--- src/rtl/srl_pkg.sv ---
// Shared types for the iterative right shifter.
// FSM states and fill-mode encodings.
package srl_pkg;

  typedef enum logic [1:0] {
    IDLE,
    SHIFT,
    DONE
  } srl_state_t;

  localparam logic FILL_LOGIC = 1'b0;
  localparam logic FILL_ARITH = 1'b1;

endpackage

--- src/rtl/srl_step.sv ---
// One-position right shift with an explicit fill bit.
// Pure combinational datapath slice.
module srl_step
  import srl_pkg::*;
#(
  parameter int N = 8
) (
  input  logic [N-1:0] a,
  input  logic         fill,
  output logic [N-1:0] y
);

  // shift right by one, inserting fill at the MSB
  always_comb begin
    y = {fill, a[N-1:1]};
  end

endmodule

--- src/rtl/srl_seq.sv ---
// Iterative right shifter, one bit per enabled clock.
// start/busy/done handshake; logical or arithmetic fill.
module srl_seq
  import srl_pkg::*;
#(
  parameter int N     = 8,
  parameter int AMT_N = 3
) (
  input  logic             clk,
  input  logic             rst,
  input  logic             en,
  input  logic             start,
  input  logic [N-1:0]     d,
  input  logic [AMT_N-1:0] amt,
  input  logic             arith,
  output logic             busy,
  output logic             done,
  output logic [N-1:0]     out
);

  srl_state_t       state_q, state_d;
  logic [N-1:0]     shreg_q, shreg_d;
  logic [AMT_N-1:0] cnt_q, cnt_d;
  logic             arith_q, arith_d;
  logic [N-1:0]     out_q, out_d;

  logic             fill;
  logic [N-1:0]     step_y;

  // sign fill takes the MSB, which the shift itself preserves
  always_comb begin
    fill = 1'b0;
    if (arith_q == FILL_ARITH) begin
      fill = shreg_q[N-1];
    end
  end

  srl_step #(
    .N(N)
  ) u_step (
    .a   (shreg_q),
    .fill(fill),
    .y   (step_y)
  );

  // next-state, counter and result update
  always_comb begin
    state_d = state_q;
    shreg_d = shreg_q;
    cnt_d   = cnt_q;
    arith_d = arith_q;
    out_d   = out_q;
    if (en) begin
      unique case (state_q)
        IDLE: begin
          if (start) begin
            shreg_d = d;
            cnt_d   = amt;
            arith_d = arith;
            if (amt == '0) begin
              state_d = DONE;
              out_d   = d;
            end else begin
              state_d = SHIFT;
            end
          end
        end
        SHIFT: begin
          shreg_d = step_y;
          cnt_d   = cnt_q - AMT_N'(1);
          if (cnt_q == AMT_N'(1)) begin
            state_d = DONE;
            out_d   = step_y;
          end
        end
        DONE: begin
          state_d = IDLE;
        end
        default: begin
          state_d = IDLE;
        end
      endcase
    end
  end

  // state registers, cleared asynchronously
  always_ff @(posedge clk or negedge rst) begin
    if (!rst) begin
      state_q <= IDLE;
      shreg_q <= '0;
      cnt_q   <= '0;
      arith_q <= FILL_LOGIC;
      out_q   <= '0;
    end else begin
      state_q <= state_d;
      shreg_q <= shreg_d;
      cnt_q   <= cnt_d;
      arith_q <= arith_d;
      out_q   <= out_d;
    end
  end

  // status decoded straight from state
  always_comb begin
    busy = (state_q != IDLE);
    done = (state_q == DONE);
    out  = out_q;
  end

endmodule

--- config.mk ---
export PLATFORM = asap7
export DESIGN_NAME = srl_seq
export DESIGN_NICKNAME = d
export VERILOG_FILES = /design/src/rtl/srl_pkg.sv /design/src/rtl/srl_step.sv /design/src/rtl/srl_seq.sv
export SDC_FILE = /design/constraint.sdc
export NUM_CORES = 1
export LEC_CHECK = 0
export BUFFER_PORTS_ARGS = -buffer_cell BUFx4_ASAP7_75t_R
export CAP_MARGIN = 20
export CELL_PAD_IN_SITES_DETAIL_PLACEMENT = 2
export CELL_PAD_IN_SITES_GLOBAL_PLACEMENT = 2
export CORE_ASPECT_RATIO = 1.75
export CORE_MARGIN = 1
export CORE_UTILIZATION = 39
export CORNER = TC
export DETAILED_ROUTE_END_ITERATION = 8
export HOLD_SLACK_MARGIN = 5.0
export PLACE_DENSITY_LB_ADDON = 0.1
export SLEW_MARGIN = 15
export SYNTH_ARGS = -nofsm -noshare
export SYNTH_HDL_FRONTEND = slang
export SYNTH_SLANG_ARGS = --single-unit
--- constraint.sdc ---
# times in ps, capacitances in fF
create_clock -name clk -period 300 [get_ports clk]
set_input_delay 45 -clock clk [delete_from_list [all_inputs] [get_ports clk]]
set_output_delay 45 -clock clk [all_outputs]
set_load 2 [all_outputs]
==> report_table.html, run 1 <==
<table>
<tr><th>Metric</th><th>Value</th></tr>
<tr><th colspan="2">Floorplanning</th></tr>
<tr><td>Die Height</td><td>11.0 um</td></tr>
<tr><td>Row count</td><td>32</td></tr>
<tr><td>Effective utilization at floorplan</td><td>between 40% and 50%</td></tr>
<tr><td>Number of primary I/O pins</td><td>26</td></tr>
<tr><td>Die ar.</td><td>approximately 78 um2</td></tr>
<tr><td>Die Width</td><td>roughly 7.1 um</td></tr>
<tr><td>Core ar.</td><td>43.9 um2</td></tr>
<tr><th colspan="2">CTS</th></tr>
<tr><td>Clock sink total</td><td>21</td></tr>
<tr><td>Postcts setup bufs</td><td>0</td></tr>
<tr><td>CTS tree</td><td>built</td></tr>
<tr><td>Clock latency at the later pin of the worst-skew pair</td><td>~47 ps</td></tr>
<tr><td>Total clock buffers created by CTS</td><td>3</td></tr>
<tr><td>Largest buffer count on any clock path</td><td>2</td></tr>
<tr><td>CTS root buf</td><td>BUFx2</td></tr>
<tr><td>Clock transition at path regs</td><td>approximately 37 ps</td></tr>
<tr><td>Number of H-tree levels</td><td>1</td></tr>
<tr><th colspan="2">Routing</th></tr>
<tr><td>Vias after detailed routing</td><td>approximately 1.4k</td></tr>
<tr><td>Post-detailed-route via-to-cell ratio</td><td>between 5 and 6</td></tr>
<tr><td>Total wirelength of the detailed-routed design</td><td>about 410 um</td></tr>
<tr><td>Number of design-rule violations left by the first detailed-router iteration</td><td>between 40 and 50</td></tr>
<tr><td>Average wire per standard cell</td><td>1.72 um</td></tr>
<tr><td>Remaining number of nets flagged by the antenna check after routing</td><td>0</td></tr>
<tr><td>Number of DRC violations after detailed routing</td><td>0</td></tr>
<tr><td>First-pass iteration count of the detailed router</td><td>3</td></tr>
<tr><th colspan="2">Synth</th></tr>
<tr><td>Count of mapped cells out of synthesis</td><td>127</td></tr>
<tr><td>Dominant cell type by area after synthesis</td><td>DFFASRHQNx1</td></tr>
<tr><td>Number of unique standard cell types used by synthesis</td><td>25</td></tr>
<tr><td>Share of Yosys cell area claimed by the top area cell type</td><td>between 40 and 50%</td></tr>
<tr><td>Synthesized area per cell</td><td>about 0.14 um2</td></tr>
<tr><td>Post-synthesis instance area</td><td>18.0 um2</td></tr>
<tr><td>Leading post-synthesis cells by cell area</td><td>DFFASRHQNx1 (44%), OA21x2 (11%), AO221x1 (6.5%), NAND2x1 (6.3%), AO21x1 (4.4%)</td></tr>
<tr><td>Total of warnings raised by yosys</td><td>1</td></tr>
<tr><td>Portion of the post-synthesis area used by sequential elements</td><td>between 40 and 50%</td></tr>
<tr><td>Flip-flop and latch count after synthesis</td><td>21</td></tr>
<tr><th colspan="2">Placement</th></tr>
<tr><td>Total instance count after detailed placement</td><td>232</td></tr>
<tr><td>Estimated wirelength of the detail-placed design</td><td>around 320 um</td></tr>
<tr><td>Post-place instance area</td><td>22.7 um2</td></tr>
<tr><td>Final GP Congestion</td><td>0.513</td></tr>
<tr><td>PortBufs</td><td>25</td></tr>
<tr><th colspan="2">STA</th></tr>
<tr><td>Sum Neg Setup Slack</td><td>0 ps</td></tr>
<tr><td>Final worst path period share</td><td>between 80 and 90%</td></tr>
<tr><td>Max-slew headroom at the worst pin</td><td>~50%</td></tr>
<tr><td>Hold violation count in the final report</td><td>0</td></tr>
<tr><td>Actual slew at the worst max-slew pin</td><td>between 150 and 200 ps</td></tr>
<tr><td>Crit path time final</td><td>267 ps</td></tr>
<tr><td>Number of failing setup endpoints in the final timing report</td><td>0</td></tr>
<tr><td>Worst hold slack</td><td>approximately 12 ps</td></tr>
<tr><td>Max-slew violation count</td><td>0</td></tr>
<tr><td>Worst Skew</td><td>just over 5 ps</td></tr>
<tr><td>RSZ-0062 raised after global routing</td><td>no</td></tr>
<tr><td>Maximum achievable frequency</td><td>around 3700 MHz</td></tr>
<tr><th colspan="2">Worst hold path</th></tr>
<tr><td>Cell depth of the worst min-delay path</td><td>2</td></tr>
<tr><td>Hold Path End</td><td>state_q[0]</td></tr>
<tr><td>Worst hold-check path type</td><td>in -&gt; reg</td></tr>
<tr><td>Startpoint of the tightest hold check path</td><td>en</td></tr>
<tr><th colspan="2">Power</th></tr>
<tr><td>Power per unit of standard cell area</td><td>between 20000 and 25000 nW/um2</td></tr>
<tr><td>Cell leakage power</td><td>approximately 14 nW</td></tr>
<tr><td>Power after layout</td><td>about 0.00052 W</td></tr>
<tr><td>Worst IR drop on VDD</td><td>approximately 5000 uV</td></tr>
<tr><th colspan="2">Global route</th></tr>
<tr><td>First-pass GRT wire length</td><td>about 660 um</td></tr>
<tr><td>Via count of the first global-routing pass</td><td>approximately 1.3k</td></tr>
<tr><td>Maximum number of pins on one net before global-route repair</td><td>22</td></tr>
<tr><td>Global route overflow</td><td>0</td></tr>
<tr><td>Overall routing resource usage</td><td>6.46%</td></tr>
<tr><th colspan="2">Final layout</th></tr>
<tr><td>Final layout net count</td><td>190</td></tr>
<tr><td>Number of cells in the finished layout apart from fillers</td><td>around 240</td></tr>
<tr><td>Antenna Diode Count</td><td>0</td></tr>
<tr><td>Share of post-route cells with drive strength above 1</td><td>between 30 and 40%</td></tr>
<tr><td>Fin area</td><td>around 23 um2</td></tr>
<tr><td>Fill cell total of the finished layout</td><td>303</td></tr>
<tr><td>Layout area overhead</td><td>28.3%</td></tr>
<tr><th colspan="2">Critical path</th></tr>
<tr><td>Type of the worst setup path</td><td>reg -&gt; reg</td></tr>
<tr><td>Type of origin of the critical path</td><td>flop</td></tr>
<tr><td>Required time at the worst-slack endpoint</td><td>330 ps</td></tr>
<tr><td>Worst-path maximum fanout</td><td>11</td></tr>
<tr><td>Type of element capturing the critical path</td><td>flop</td></tr>
<tr><td>R2R Setup Slk</td><td>around 33 ps</td></tr>
<tr><td>Number of cells on the worst reg-to-reg path</td><td>4</td></tr>
<tr><td>Critical R2R Capture</td><td>out[5]</td></tr>
<tr><td>WP data arrival</td><td>~300 ps</td></tr>
<tr><td>Crit Reg-Reg Startpoint</td><td>state_q[0]</td></tr>
<tr><th colspan="2">Run</th></tr>
<tr><td>Max Cap Violations</td><td>0</td></tr>
<tr><th colspan="2">Outcome</th></tr>
<tr><td>Status</td><td>finished, final reports clean</td></tr>
</table>
[cell usage in the layout, fill, tap and decap left out]
cell	netlist	layout
AO21x1	9	9
TIEHIx1	1	21
AND2x4	1	1
BUFx4	0	25
INVx1	18	18
AOI22x1	2	2
OR3x1	1	1
OA22x2	2	2
AO221x1	8	8
OA211x2	1	1
OA21x2	20	20
NOR2x1	1	1
AND4x1	2	2
INVx3	1	1
INVx2	1	1
BUFx2	2	5
NOR3x1	1	1
AND2x2	2	2
NAND2x1	13	13
OAI21x1	4	4
BUFx3	2	4
DFFASRHQNx1	21	21
OR5x1	1	1
AND3x4	1	1
AND3x1	8	8
[synth_stat cells]
master / instances
DFFASRHQNx1: 21
OA21x2: 20
INVx1: 18
NAND2x1: 13
AO21x1: 9
AND3x1: 8
AO221x1: 8
BUFx6f: 4
OAI21x1: 4
AND2x2: 2
AND4x1: 2
AOI22x1: 2
BUFx2: 2
BUFx3: 2
OA22x2: 2
AND2x4: 1
AND3x4: 1
INVx2: 1
INVx3: 1
NOR2x1: 1
NOR3x1: 1
OA211x2: 1
OR3x1: 1
OR5x1: 1
TIEHIx1: 1
[where the power goes]
part	internal (W)	switching [W]
clock	0.0000136	0.0000245
combinational	0.000163	0.000142
sequential	0.000146	0.0000303
total	0.000322	0.000196
[what timing repair did]
item,in CTS,in global routing
hold buffers,1,0
hold endpoints to repair,21,0
gates resized for setup,0,0
[area by class of cell]
cell class                 count  area (um2)  area share, %
multi-input combinational     77        8.18           35.4
sequential                    21        7.96           34.4
timing repair buffer          30        2.97           12.9
tap                           64        1.87           8.08
inverter                      20       0.919           3.97
tie                           21       0.919           3.97
clock buffer                   4       0.292           1.26
[flip-flops by register name (all words and copies together) (netlist names)]
register	flops
out	8
state_q	2
arith_q	1
cnt_q	3
shreg_q	7
[layer usage]
metal  wire (um)  GRT usage (%)  vias to the layer above
M5            15           2.12                        0
M3           228           14.6                       73
M7             0              0                        -
M4            28           1.34                       18
M6             0              0                        0
M2           135           12.9                      755
M1             -              -                      507
[worst max-delay path by stage]
stage | startpoint | cells past startpoint | endpoint | slack (ps)
2_1_floorplan | cnt_q[0] | 5 | out[0] | 85
3_3_place_gp | state_q[0] | 4 | out[7] | 45
3_5_place_dp | state_q[0] | 4 | out[1] | 41
4_1_cts | state_q[0] | 4 | out[5] | 36
5_1_grt | state_q[0] | 4 | out[1] | 25
6_report | state_q[0] | 4 | out[5] | 33
[critical path, cell delays in order (launching register included)]
cell,delay (ps)
DFFASRHQNx1,75
BUFx3,33
AND4x1,44
AOI22x1,56
OA21x2,38
[through the flow]
stage	worst slack (ps)	util [%]
floorplan	85.5	-
global placement	45.5	51.9
detailed placement	41.1	51.9
CTS	35.6	52.7
global route	24.9	52.7
finish	33.0	52.7
[logic make-up after synthesis]
kind of cell,count (synthesis),share of synthesized area (%)
buffers and inverters,28,10.1
DFF,21,44.2
and+or+nand+nor,31,16.8
AOI/OAI and AO/OA,46,28.7
other,1,0.243
(Power assumes the default switching activity.)
==> run 2: changes to the inputs <==
CORE_UTILIZATION = 40   (was 39)
SYNTH_HIERARCHICAL = 1   (was not set)
SYNTH_MINIMUM_KEEP_SIZE = 0   (was not set)
==> report_table.html, run 2 <==
<table>
<tr><th>Metric</th><th>Value</th></tr>
<tr><th colspan="2">Routing</th></tr>
<tr><td>Post-detailed-route via-to-cell ratio</td><td>5.36</td></tr>
<tr><td>Number of DRC violations after detailed routing</td><td>0</td></tr>
<tr><td>Average wire per standard cell</td><td>1.69 um</td></tr>
<tr><td>Remaining number of nets flagged by the antenna check after routing</td><td>0</td></tr>
<tr><td>Vias after detailed routing</td><td>around 1.3k</td></tr>
<tr><td>Total wirelength of the detailed-routed design</td><td>roughly 410 um</td></tr>
<tr><td>Number of design-rule violations left by the first detailed-router iteration</td><td>17</td></tr>
<tr><td>First-pass iteration count of the detailed router</td><td>2</td></tr>
<tr><th colspan="2">CTS</th></tr>
<tr><td>Clock transition at path regs</td><td>approximately 36 ps</td></tr>
<tr><td>Total clock buffers created by CTS</td><td>3</td></tr>
<tr><td>Number of hold-repair buffers added at the cts stage</td><td>1</td></tr>
<tr><td>CTS tree</td><td>built</td></tr>
<tr><td>Postcts setup bufs</td><td>0</td></tr>
<tr><td>Clock sink total</td><td>21</td></tr>
<tr><td>Number of H-tree levels</td><td>1</td></tr>
<tr><td>Clock latency at the later pin of the worst-skew pair</td><td>47 ps</td></tr>
<tr><td>CTS root buf</td><td>BUFx2</td></tr>
<tr><td>Largest buffer count on any clock path</td><td>2</td></tr>
<tr><td>Post-cts resize count</td><td>0</td></tr>
<tr><th colspan="2">STA</th></tr>
<tr><td>Hold violation count in the final report</td><td>0</td></tr>
<tr><td>Worst Skew</td><td>between 4 and 5 ps</td></tr>
<tr><td>Max-slew headroom at the worst pin</td><td>between 60% and 70%</td></tr>
<tr><td>Maximum achievable frequency</td><td>3530 MHz</td></tr>
<tr><td>Worst hold slack</td><td>12.8 ps</td></tr>
<tr><td>Crit path time final</td><td>between 200 and 300 ps</td></tr>
<tr><td>RSZ-0062 raised after global routing</td><td>no</td></tr>
<tr><td>Sum Neg Setup Slack</td><td>0 ps</td></tr>
<tr><td>Setup WS post-layout</td><td>~17 ps</td></tr>
<tr><td>Number of failing setup endpoints in the final timing report</td><td>0</td></tr>
<tr><td>Final worst path period share</td><td>between 90% and 100%</td></tr>
<tr><td>Max-slew violation count</td><td>0</td></tr>
<tr><td>Actual slew at the worst max-slew pin</td><td>about 120 ps</td></tr>
<tr><th colspan="2">Critical path</th></tr>
<tr><td>Worst-path maximum fanout</td><td>9</td></tr>
<tr><td>Crit Reg-Reg Startpoint</td><td>state_q[0]</td></tr>
<tr><td>Type of origin of the critical path</td><td>flop</td></tr>
<tr><td>R2R Setup Slk</td><td>approximately 17 ps</td></tr>
<tr><td>Type of the worst setup path</td><td>reg -&gt; reg</td></tr>
<tr><td>WP data arrival</td><td>between 300 and 400 ps</td></tr>
<tr><td>Critical R2R Capture</td><td>out[2]</td></tr>
<tr><td>Number of cells on the worst reg-to-reg path</td><td>4</td></tr>
<tr><td>Required time at the worst-slack endpoint</td><td>approximately 340 ps</td></tr>
<tr><td>Type of element capturing the critical path</td><td>flop</td></tr>
<tr><th colspan="2">Global route</th></tr>
<tr><td>Maximum number of pins on one net before global-route repair</td><td>22</td></tr>
<tr><td>Overall routing resource usage</td><td>under 10%</td></tr>
<tr><td>M2 Resource Use GR</td><td>about 13%</td></tr>
<tr><td>Most used routing layer</td><td>M3</td></tr>
<tr><td>Global route overflow</td><td>0</td></tr>
<tr><td>Via count of the first global-routing pass</td><td>roughly 1.4k</td></tr>
<tr><td>First-pass GRT wire length</td><td>around 680 um</td></tr>
<tr><td>M3 Resource Use GR</td><td>16.0%</td></tr>
<tr><td>M4 Resource Use GR</td><td>1.42%</td></tr>
<tr><th colspan="2">Floorplanning</th></tr>
<tr><td>Number of primary I/O pins</td><td>26</td></tr>
<tr><td>Row count</td><td>33</td></tr>
<tr><td>Die Width</td><td>between 7 and 8 um</td></tr>
<tr><td>Effective utilization at floorplan</td><td>41.6%</td></tr>
<tr><td>Die Height</td><td>roughly 11 um</td></tr>
<tr><td>Die ar.</td><td>80.8 um2</td></tr>
<tr><td>Core ar.</td><td>46.2 um2</td></tr>
<tr><th colspan="2">Final layout</th></tr>
<tr><td>Largest register FFs</td><td>8</td></tr>
<tr><td>Antenna Diode Count</td><td>0</td></tr>
<tr><td>Most common library cell in the layout ignoring fill and taps</td><td>BUFx4</td></tr>
<tr><td>Share of post-route cells with drive strength above 1</td><td>a little under two fifths</td></tr>
<tr><td>Most frequent cells in the layout</td><td>BUFx4 (25), INVx1 (21), DFFASRHQNx1 (21), TIEHIx1 (21), OA21x2 (19)</td></tr>
<tr><td>Layout area overhead</td><td>24.3%</td></tr>
<tr><td>Final layout net count</td><td>194</td></tr>
<tr><th colspan="2">Power</th></tr>
<tr><td>Cell leakage power</td><td>between 15 and 20 nW</td></tr>
<tr><td>Worst IR drop on VDD</td><td>around 6000 uV</td></tr>
<tr><td>Power per unit of standard cell area</td><td>between 20000 and 25000 nW/um2</td></tr>
<tr><td>Power after layout</td><td>about 0.00053 W</td></tr>
<tr><th colspan="2">Placement</th></tr>
<tr><td>Estimated wirelength of the detail-placed design</td><td>~340 um</td></tr>
<tr><td>Pre-CTS setup slack</td><td>18.6 ps</td></tr>
<tr><td>Final GP Congestion</td><td>slightly below 0.5</td></tr>
<tr><td>PortBufs</td><td>25</td></tr>
<tr><th colspan="2">Synth</th></tr>
<tr><td>Count of mapped cells out of synthesis</td><td>140</td></tr>
<tr><td>Synthesized area per cell</td><td>between 0.1 and 0.15 um2</td></tr>
<tr><td>Total of warnings raised by yosys</td><td>33</td></tr>
<tr><td>Post-synthesis instance area</td><td>just under 20 um2</td></tr>
<tr><th colspan="2">Outcome</th></tr>
<tr><td>Status</td><td>finished, final reports clean</td></tr>
<tr><th colspan="2">Worst hold path</th></tr>
<tr><td>Startpoint of the tightest hold check path</td><td>en</td></tr>
<tr><td>Worst hold-check path type</td><td>in -&gt; reg</td></tr>
<tr><td>Hold Path End</td><td>state_q[0]</td></tr>
<tr><td>Cell depth of the worst min-delay path</td><td>2</td></tr>
<tr><th colspan="2">Run</th></tr>
<tr><td>Max Cap Violations</td><td>0</td></tr>
</table>
run 2: changes by cell type in the layout (fill, tap and decap cells not counted), sizes merged, moves of 2 or more:
cell   change
AO221      -7
INV        +2
NOR2       +2
AO211      +8
AND3       +2
OA22       -2
AOI21      +2
AOI22      -2
run 2: final cells by class:
type                            count  area (um2)
Timing Repair Buffer               30        3.03
Tap cell                           66        1.92
Clock buffer                        4       0.292
Fill cell                         326        22.3
Sequential cell                    21        7.96
Multi-Input combinational cell     79        8.76
Tie cell                           21       0.919
Inverter                           22       0.977
run 2: worst max-delay path: stages (launching register included):
cell	delay, ps
DFFASRHQNx1	88
AND4x1	48
AND3x1	61
AOI21x1	47
OA21x2	35
run 2: metal layers:
layer  routed length [um]  up-vias
M2                    136      733
M1                      -      507
M7                      0        -
M6                      0        0
M4                     19       15
M3                    241       47
M5                     13        0
run 2: worst max path at each step:
stage,slack [ps],startpoint,endpoint
after floorplan,70,state_q[1],state_q[1]
after global placement,25,state_q[0],state_q[1]
after detailed placement,19,state_q[0],state_q[1]
after CTS,14,state_q[0],out[2]
after global routing,4,state_q[0],out[2]
final,17,state_q[0],out[2]
run 2: stage by stage:
step | area, um2 | instances | util [%]
after CTS | 23.9 | 243 | 51.7
final | 23.9 | 243 | 51.7
after floorplan | 20.1 | 160 | -
after global routing | 23.9 | 243 | 51.7
after global placement | 23.5 | 238 | 50.9
after detailed placement | 23.5 | 238 | 50.9
run 2: power by group:
part | leakage, nW | switching (W) | internal, W | total (W)
sequential | 3.87 | 0.0000309 | 0.000145 | 0.000176
combinational | 11.1 | 0.000145 | 0.000169 | 0.000314
clock | 0.273 | 0.0000254 | 0.0000137 | 0.0000391
==> run 3: changes to the inputs <==
CORE_UTILIZATION = 37   (was 40)
clock period = 270 ps   (was 300 ps; I/O delays follow)
==> report_table.html, run 3 (synthesis gave the netlist of run 2 again) <==
<table>
<tr><th>Metric</th><th>Value</th></tr>
<tr><th colspan="2">STA</th></tr>
<tr><td>Max-slew violation count</td><td>0</td></tr>
<tr><td>Max-slew headroom at the worst pin</td><td>around 70%</td></tr>
<tr><td>Crit path time final</td><td>approximately 260 ps</td></tr>
<tr><td>RSZ-0062 raised after global routing</td><td>no</td></tr>
<tr><td>Setup WS post-layout</td><td>7.94 ps</td></tr>
<tr><td>Worst Skew</td><td>roughly 3.7 ps</td></tr>
<tr><td>Actual slew at the worst max-slew pin</td><td>100 ps</td></tr>
<tr><td>Worst hold slack</td><td>between 7 and 8 ps</td></tr>
<tr><td>Hold violation count in the final report</td><td>0</td></tr>
<tr><td>Sum Neg Setup Slack</td><td>0 ps</td></tr>
<tr><td>Maximum achievable frequency</td><td>~3800 MHz</td></tr>
<tr><td>Number of failing setup endpoints in the final timing report</td><td>0</td></tr>
<tr><td>Final worst path period share</td><td>97.1%</td></tr>
<tr><th colspan="2">Run</th></tr>
<tr><td>Max Cap Violations</td><td>0</td></tr>
<tr><th colspan="2">Floorplanning</th></tr>
<tr><td>Die Height</td><td>between 10 and 15 um</td></tr>
<tr><td>Effective utilization at floorplan</td><td>~39%</td></tr>
<tr><td>Die ar.</td><td>85.8 um2</td></tr>
<tr><td>Number of primary I/O pins</td><td>26</td></tr>
<tr><td>Row count</td><td>34</td></tr>
<tr><td>Core ar.</td><td>49.6 um2</td></tr>
<tr><td>Die Width</td><td>about 7.4 um</td></tr>
<tr><th colspan="2">Critical path</th></tr>
<tr><td>Type of origin of the critical path</td><td>flop</td></tr>
<tr><td>Required time at the worst-slack endpoint</td><td>230 ps</td></tr>
<tr><td>WP data arrival</td><td>approximately 220 ps</td></tr>
<tr><td>Type of element capturing the critical path</td><td>primary output</td></tr>
<tr><td>Worst-path maximum fanout</td><td>15</td></tr>
<tr><td>Type of the worst setup path</td><td>reg -&gt; out</td></tr>
<tr><th colspan="2">Global route</th></tr>
<tr><td>First-pass GRT wire length</td><td>715 um</td></tr>
<tr><td>M3 Resource Use GR</td><td>about 16%</td></tr>
<tr><td>M2 Resource Use GR</td><td>11.6%</td></tr>
<tr><td>Overall routing resource usage</td><td>under 10%</td></tr>
<tr><td>Global route overflow</td><td>0</td></tr>
<tr><td>Maximum number of pins on one net before global-route repair</td><td>22</td></tr>
<tr><td>Most used routing layer</td><td>M3</td></tr>
<tr><td>M4 Resource Use GR</td><td>1.50%</td></tr>
<tr><td>Via count of the first global-routing pass</td><td>around 1.4k</td></tr>
<tr><th colspan="2">Final layout</th></tr>
<tr><td>Most common library cell in the layout ignoring fill and taps</td><td>BUFx4</td></tr>
<tr><td>Share of post-route cells with drive strength above 1</td><td>around two fifths</td></tr>
<tr><td>Antenna Diode Count</td><td>0</td></tr>
<tr><td>Most frequent cells in the layout</td><td>BUFx4 (25), INVx1 (21), DFFASRHQNx1 (21), TIEHIx1 (21), OA21x2 (19)</td></tr>
<tr><td>Layout area overhead</td><td>26.7%</td></tr>
<tr><td>Footprint of the multi-input gates</td><td>8.76 um2</td></tr>
<tr><td>Largest register FFs</td><td>8</td></tr>
<tr><td>Storage cell area</td><td>~8 um2</td></tr>
<tr><td>Fill cell total of the finished layout</td><td>approximately 340</td></tr>
<tr><td>Final layout net count</td><td>between 150 and 200</td></tr>
<tr><td>Number of cells in the finished layout apart from fillers</td><td>250</td></tr>
<tr><th colspan="2">Routing</th></tr>
<tr><td>Number of design-rule violations left by the first detailed-router iteration</td><td>20</td></tr>
<tr><td>Post-detailed-route via-to-cell ratio</td><td>5.34</td></tr>
<tr><td>First-pass iteration count of the detailed router</td><td>2</td></tr>
<tr><td>Number of DRC violations after detailed routing</td><td>0</td></tr>
<tr><td>Vias after detailed routing</td><td>roughly 1.3k</td></tr>
<tr><td>Total wirelength of the detailed-routed design</td><td>around 450 um</td></tr>
<tr><td>Average wire per standard cell</td><td>1.78 um</td></tr>
<tr><td>Remaining number of nets flagged by the antenna check after routing</td><td>0</td></tr>
<tr><th colspan="2">Power</th></tr>
<tr><td>Power per unit of standard cell area</td><td>around 25000 nW/um2</td></tr>
<tr><td>Power after layout</td><td>roughly 0.00060 W</td></tr>
<tr><td>Cell leakage power</td><td>15.8 nW</td></tr>
<tr><td>Worst IR drop on VDD</td><td>between 6000 and 7000 uV</td></tr>
<tr><th colspan="2">Placement</th></tr>
<tr><td>PortBufs</td><td>25</td></tr>
<tr><td>Total instance count after detailed placement</td><td>roughly 250</td></tr>
<tr><td>Pre-CTS setup slack</td><td>around 17 ps</td></tr>
<tr><td>Final GP Congestion</td><td>0.509</td></tr>
<tr><td>Estimated wirelength of the detail-placed design</td><td>around 370 um</td></tr>
<tr><th colspan="2">Outcome</th></tr>
<tr><td>Status</td><td>finished, final reports clean</td></tr>
<tr><th colspan="2">CTS</th></tr>
<tr><td>CTS tree</td><td>built</td></tr>
<tr><td>Postcts setup bufs</td><td>0</td></tr>
<tr><td>Clock latency at the later pin of the worst-skew pair</td><td>approximately 48 ps</td></tr>
<tr><td>Total clock buffers created by CTS</td><td>3</td></tr>
<tr><td>Clock sink total</td><td>21</td></tr>
<tr><td>CTS root buf</td><td>BUFx2</td></tr>
<tr><td>Number of H-tree levels</td><td>1</td></tr>
<tr><td>Largest buffer count on any clock path</td><td>2</td></tr>
<tr><td>Clock transition at path regs</td><td>between 30 and 40 ps</td></tr>
<tr><th colspan="2">Worst hold path</th></tr>
<tr><td>Worst hold-check path type</td><td>in -&gt; async</td></tr>
</table>
-- run 3: layout make-up --
class	count	share of cell area [%]
tap	68	8.15
inverter	22	4.01
sequential	21	32.7
tie	21	3.77
clock buffer	4	1.20
timing repair buffer	35	14.1
multi-input combinational	79	36.0
-- run 3: stage by stage --
stage / instance area [um2] / util [%]
global placement: 23.9 / 48.3
detailed placement: 23.9 / 48.3
global route: 24.3 / 49.1
finish: 24.3 / 49.1
floorplan: 20.1 / -
CTS: 24.3 / 49.0
-- run 3: metal layers --
layer,up-vias,routed length [um]
M1,517,-
M2,749,143
M3,56,263
M4,14,23
M5,0,15
M6,0,0
M7,-,0
-- run 3: critical path, stage by stage (launching register included) --
cell,delay (ps)
DFFASRHQNx1,71
BUFx4f,35
INVx1,19
AND2x2,22
BUFx4,24
-- run 3: repair_timing --
item / in CTS / in global routing
endpoints found under the hold margin: 21 / 0
hold buffers: 1 / 0
gates resized for setup: 0 / 1
endpoints found under the setup margin: 0 / 1
-- run 3: final timing paths --
| kind | to | from | slack (ps) | cells past startpoint |
|---|---|---|---|---|
| setup / recovery | done | state_q[1] | 8 | 4 |
| hold / removal | shreg_q[3] | rst | 8 | 2 |
| setup reg to reg | out[0] | state_q[0] | 13 | 5 |
| hold reg to reg | shreg_q[4] | shreg_q[4] | 70 | 2 |
| max in group asynchronous | shreg_q[7] | rst | 242 | 2 |
| min in group clk | state_q[1] | en | 8 | 2 |
-- run 3: power breakdown --
group	total, W	switching (W)	internal [W]
sequential	0.000192	0.0000309	0.000162
combinational	0.000365	0.000169	0.000196
clock	0.0000443	0.0000291	0.0000152
